`config.mk`:
```
export PLATFORM = ihp-sg13g2
export DESIGN_NAME = vga_draw_arbiter
export DESIGN_NICKNAME = d
export VERILOG_FILES = /design/src/rtl/vga_draw_arbiter.sv
export SDC_FILE = /design/constraint.sdc
export NUM_CORES = 1
export LEC_CHECK = 0
export ABC_AREA = 1
export ABC_CLOCK_PERIOD_IN_PS = 1950
export BUFFER_PORTS_ARGS = -buffer_cell sg13g2_buf_2
export CAP_MARGIN = 20
export CORE_MARGIN = 20
export CORE_UTILIZATION = 45
export CTS_CLUSTER_DIAMETER = 200
export DETAILED_ROUTE_END_ITERATION = 16
export PLACE_DENSITY = 0.79
export SLEW_MARGIN = 10
export SYNTH_ARGS = -nofsm -noshare
export SYNTH_HDL_FRONTEND = slang
export SYNTH_SLANG_ARGS = --single-unit
```
`constraint.sdc`:
```
create_clock -name clock -period 1.95 [get_ports clock]
set_input_delay 0.195 -clock clock [delete_from_list [all_inputs] [get_ports clock]]
set_output_delay 0.195 -clock clock [all_outputs]
set_load 0.01 [all_outputs]
```
`src/rtl/vga_draw_arbiter.sv`:
```
// Round-robin owner of the single VGA adapter write port shared by several draw engines.
// The granted engine's pixel stream is forwarded combinationally while the arbiter is in DRAW.
module vga_draw_arbiter #(
  parameter int NREQ    = 4,
  parameter int TIMEOUT = 20000,
  parameter int CW      = 16
) (
  input  logic              clock,
  input  logic              resetn,
  input  logic [NREQ-1:0]   req,
  input  logic [NREQ-1:0]   finish,
  input  logic [NREQ-1:0]   plot_in,
  input  logic [8*NREQ-1:0] x_in,
  input  logic [7*NREQ-1:0] y_in,
  input  logic [3*NREQ-1:0] colour_in,
  output logic [NREQ-1:0]   start,
  output logic [NREQ-1:0]   grant,
  output logic              plot,
  output logic [7:0]        x,
  output logic [6:0]        y,
  output logic [2:0]        colour,
  output logic              busy,
  output logic              timeout_err,
  output logic [1:0]        dbg_state
);

  localparam int IW = $clog2(NREQ);

  typedef enum logic [1:0] {S_IDLE, S_START, S_DRAW, S_RELEASE} state_t;

  state_t          state_q;
  logic [IW-1:0]   g_q;
  logic [IW-1:0]   last_q;
  logic [CW-1:0]   wd_q;
  logic [NREQ-1:0] grant_q;
  logic [NREQ-1:0] start_q;
  logic            terr_q;

  logic [IW-1:0]   pick_d;
  logic            pick_vld_d;
  logic            fin_sel;
  logic            plot_sel;
  logic [7:0]      x_sel;
  logic [6:0]      y_sel;
  logic [2:0]      c_sel;
  logic            draw;

  // Round-robin scan starts just past the last engine served.
  always_comb begin
    logic [IW-1:0] idx;
    idx        = '0;
    pick_vld_d = 1'b0;
    pick_d     = '0;
    for (int k = 1; k <= NREQ; k++) begin
      idx = IW'((int'(last_q) + k) % NREQ);
      if (!pick_vld_d && req[idx]) begin
        pick_vld_d = 1'b1;
        pick_d     = idx;
      end
    end
  end

  always_comb begin
    fin_sel  = 1'b0;
    plot_sel = 1'b0;
    x_sel    = '0;
    y_sel    = '0;
    c_sel    = '0;
    for (int i = 0; i < NREQ; i++) begin
      if (g_q == IW'(i)) begin
        fin_sel  = finish[i];
        plot_sel = plot_in[i];
        x_sel    = x_in[8*i +: 8];
        y_sel    = y_in[7*i +: 7];
        c_sel    = colour_in[3*i +: 3];
      end
    end
  end

  // Handshake: an engine holds req (level); the arbiter answers with a one-cycle
  // start pulse; the engine ends its grant with a one-cycle finish pulse.
  always_ff @(posedge clock or negedge resetn) begin
    if (!resetn) begin
      state_q <= S_IDLE;
      g_q     <= '0;
      last_q  <= IW'(NREQ-1);
      wd_q    <= '0;
      grant_q <= '0;
      start_q <= '0;
      terr_q  <= 1'b0;
    end else begin
      start_q <= '0;
      terr_q  <= 1'b0;
      case (state_q)
        S_IDLE: begin
          if (pick_vld_d) begin
            g_q     <= pick_d;
            grant_q <= NREQ'(1) << pick_d;
            start_q <= NREQ'(1) << pick_d;
            state_q <= S_START;
          end
        end
        S_START: begin
          wd_q    <= '0;
          state_q <= S_DRAW;
        end
        S_DRAW: begin
          wd_q <= wd_q + CW'(1);
          if (fin_sel) begin
            grant_q <= '0;
            state_q <= S_RELEASE;
          end else if (wd_q == CW'(TIMEOUT-1)) begin
            grant_q <= '0;
            terr_q  <= 1'b1;
            state_q <= S_RELEASE;
          end
        end
        S_RELEASE: begin
          last_q  <= g_q;
          state_q <= S_IDLE;
        end
        default: state_q <= S_IDLE;
      endcase
    end
  end

  assign draw        = (state_q == S_DRAW);
  assign plot        = draw & plot_sel;
  assign x           = draw ? x_sel : '0;
  assign y           = draw ? y_sel : '0;
  assign colour      = draw ? c_sel : '0;
  assign start       = start_q;
  assign grant       = grant_q;
  assign busy        = (state_q != S_IDLE);
  assign timeout_err = terr_q;
  assign dbg_state   = state_q;

endmodule

```
==> metrics.md <==
| Metric | Value |
|---|---|
| Post-Synthesis Cells | 271 |
| CTS H-Tree Depth | 3 |
| Hold slack | between 0.2 and 0.25 ns |
| Crit path max fanout | 8 |
| Routed Antenna Nets | 0 |
| Leakage | around 190 nW |
| Worst clock skew | 0.00209 ns |
| Residual DRC count | 0 |
| Vias in the first global route | 2247 |
| Pins over their fanout limit | 0 |
| Flop pwr share | 0.441 |
| Switching share of power | 0.360 |
| Synth Warn # | 1 |
| Period utilisation layout | 0.785 |
| Syn Nets | 357 |
| Grt ovf | 0 |
| CP Cell Sequence | inv_1 -> nand2_1 -> inv_1 -> buf_1 -> buf_1 -> a22oi_1 -> a21oi_1 -> buf_2 |
| Post-Syn Area | 3540 sq um |
| Worst Setup End Kind | output port |
| Synth Area per Inst | 13.1 sq um |
| Setup violators final | 0 |
| Max IR drop VDD | 9270 uV |
| CTS tree | built |
| Clk buf depth | 2 |
| Fmax | around 650 MHz |
| Area delta synth->final | 34.6% |
| Max stage delay on crit path | 0.23 ns |
| Crit path max-delay cell type | dfrbpq_1 |
| Die Wd | 129 microns |
| Ports | approximately 120 |
| Worst r2r src | last_q[0] |
| Clock latency at the later pin of the worst-skew pair | around 0.21 ns |
| Wire per inst | around 25 microns |
| Largest family of logic cells by synthesized area | simple AND/OR/NAND/NOR gates |
| CTS sink count | 31 |
| Status | completed |
| Max-slew violation count | 0 |
| Worst Hold Class | input port to async pin |
| Mux contribution to synthesized area | 0 |
| CTS clock-pin slew for the worst setup and hold paths | approximately 0.04 ns |
| Final Hold Fails | 0 |
| First-pass GRT wire length | between 10000 and 15000 microns |
| Seq. cell area | 1520 sq um |
| Largest net degree at the start of global routing | 9 |
| Starting density of the core | 0.482 |
| Via/cell ratio | between 5 and 6 |
| XOR/XNOR share of the synthesized area | 0.00821 |
| Final GP Congestion | 0.503 |
| Path type of the worst setup path | register to output port |
| FILL cells | ~380 |
| Critical Path RT | 1.75 ns |
| Clock power frac | 0.117 |
| Int Power | about 1.7 mW |
| Sequential share of the synthesized area | 0.429 |
| Gr usage total | 0.0799 |
| P_sw | 946 uW |
| TritonRoute pass-1 iters | 4 |
| Area of the multi-input gates | 1750 sq um |
| # hold bufs at CTS | 0 |
| CP Buf/Inv Count | 5 |
| Simple-gate share of the synthesized area | 0.260 |
| Minimum clock period | roughly 1.5 ns |
| Max transition margin | 0.898 |
| Startpoint types | register |
| Reg-to-reg endpoint | grant[3] |
| Die Footprint | approximately 17000 sq um |
| Setup Buffers After CTS | 0 |
| Inserted Diodes | 0 |
| Setup TNS | 0 ns |
| Measured slew at the worst slew-check pin | 0.256 ns |
| Initial antenna violation count | 0 |
| Die span in y | 129 microns |
| Iteration-0 DRC Markers | about 150 |
| Fraction of layout instances using a drive strength above 1 | 0.318 |
| Detailed Place HPWL | around 8600 microns |
| Post-cts resize count | 0 |
| Via count | 2334 |
| Combinational power share | 0.442 |
| Core Area | around 7300 sq um |
| Count of unique library cells instantiated by Yosys | 22 |
| # Taps | 0 |
| Inserted Clock Buffers | 9 |
| Synth Register Bits | 31 |
| Top delay family on crit path | buffers and inverters |
| R2R Setup Slk | 0.48 ns |
| Port bufs | 116 |
| Compound-Gate Fraction of Synth Area | 0.227 |
| Final nets | between 400 and 500 |
| Arrival time at the worst endpoint | 1.34 ns |
| WL final | 10000 microns |
| MaxCap Viol Count | 0 |
| PwrDens | between 500 and 600 nW/um^2 |
| Unrepaired setup endpoints after global routing | false |
| Clk root buf | buf_4 |
| Main synth FF type | dfrbpq_1 |
| R2R cell count | 12 |
| Cell Rows | 22 |
## kinds of logic after synthesis
| logic type | count (synthesis) |
|---|---|
| AO/OA/AOI/OAI | 81 |
| XOR/XNOR | 2 |
| buffers and inverters | 44 |
| flip-flops | 31 |
| AND/OR/NAND/NOR | 113 |
## cell type report
class,instances,share of cell area
clock buffer,9,0.0274
clock inverter,1,0.00114
inverter,34,0.0389
multi-input combinational,196,0.368
sequential,31,0.319
timing repair buffer,132,0.245
## power groups by stage
| stage | clock [mW] | sequential [mW] | combinational (mW) |
|---|---|---|---|
| after global placement | 0 | 1.16 | 1.13 |
| final | 0.306 | 1.16 | 1.16 |
| after floorplan | 0 | 1.16 | 0.710 |
| after global routing | 0.342 | 1.17 | 1.30 |
| after CTS | 0.313 | 1.16 | 1.15 |
| after detailed placement | 0 | 1.17 | 1.14 |
## stage by stage
step | cells | total power [mW] | utilization | area [sq um] | setup WS [ns]
2_1_floorplan | 271 | 1.87 | - | 3540 | 0.879
3_3_place_gp | 393 | 2.29 | 0.630 | 4630 | 0.640
3_5_place_dp | 393 | 2.31 | 0.630 | 4630 | 0.549
4_1_cts | 403 | 2.62 | 0.648 | 4760 | 0.412
5_1_grt | 403 | 2.81 | 0.648 | 4760 | 0.279
6_report | 403 | 2.62 | 0.648 | 4760 | 0.419
## per-layer routing
metal	vias to the layer above	wire length (microns)	GRT usage
Metal5	-	0	0
Metal4	0	213	0
Metal3	45	5610	0.146
Metal2	1070	4190	0.176
Metal1	1219	-	-
## placed cells by master, fill, tap and decap left out
cell type,instances
nor4_1,1
xor2_1,1
nand3_1,12
a21oi_1,33
nand3b_1,1
nor2_1,20
nor2_2,1
o21ai_1,9
nand4_1,3
a22oi_1,39
nor2b_1,9
nand2b_1,2
nor3_1,3
buf_2,116
inv_1,35
nand2_1,55
nor3_2,2
buf_1,16
buf_4,9
xnor2_1,1
and2_1,3
and3_1,1
dfrbpq_1,31
## synthesized netlist by cell type (3+ instances only)
master / n / area (sq um)
a21oi_1: 33 / 299
a22oi_1: 39 / 423
and2_1: 3 / 27.2
buf_1: 9 / 65.3
dfrbpq_1: 31 / 1520
inv_1: 34 / 185
nand2_1: 55 / 399
nand3_1: 12 / 109
nand4_1: 3 / 32.7
nor2_1: 20 / 145
nor2b_1: 9 / 81.6
nor3_1: 3 / 27.2
o21ai_1: 9 / 81.6
## state kept, by name, indices dropped and copies added (netlist names)
name	flops
wd_q	16
grant	4
last_q	2
start	4
timeout_err	1
g_q	2
dbg_state	2
## how the worst max path moves through the flow
stage	slack, ns	from	depth (start not counted)	end
final	0.42	g_q[1]	8	colour[1]
after global routing	0.28	g_q[1]	8	colour[1]
after CTS	0.41	g_q[1]	8	colour[1]
after detailed placement	0.55	last_q[0]	12	grant[3]
after global placement	0.64	last_q[0]	12	grant[3]
after floorplan	0.88	wd_q[3]	6	wd_q[14]
Power figures use the tool's default switching activity.
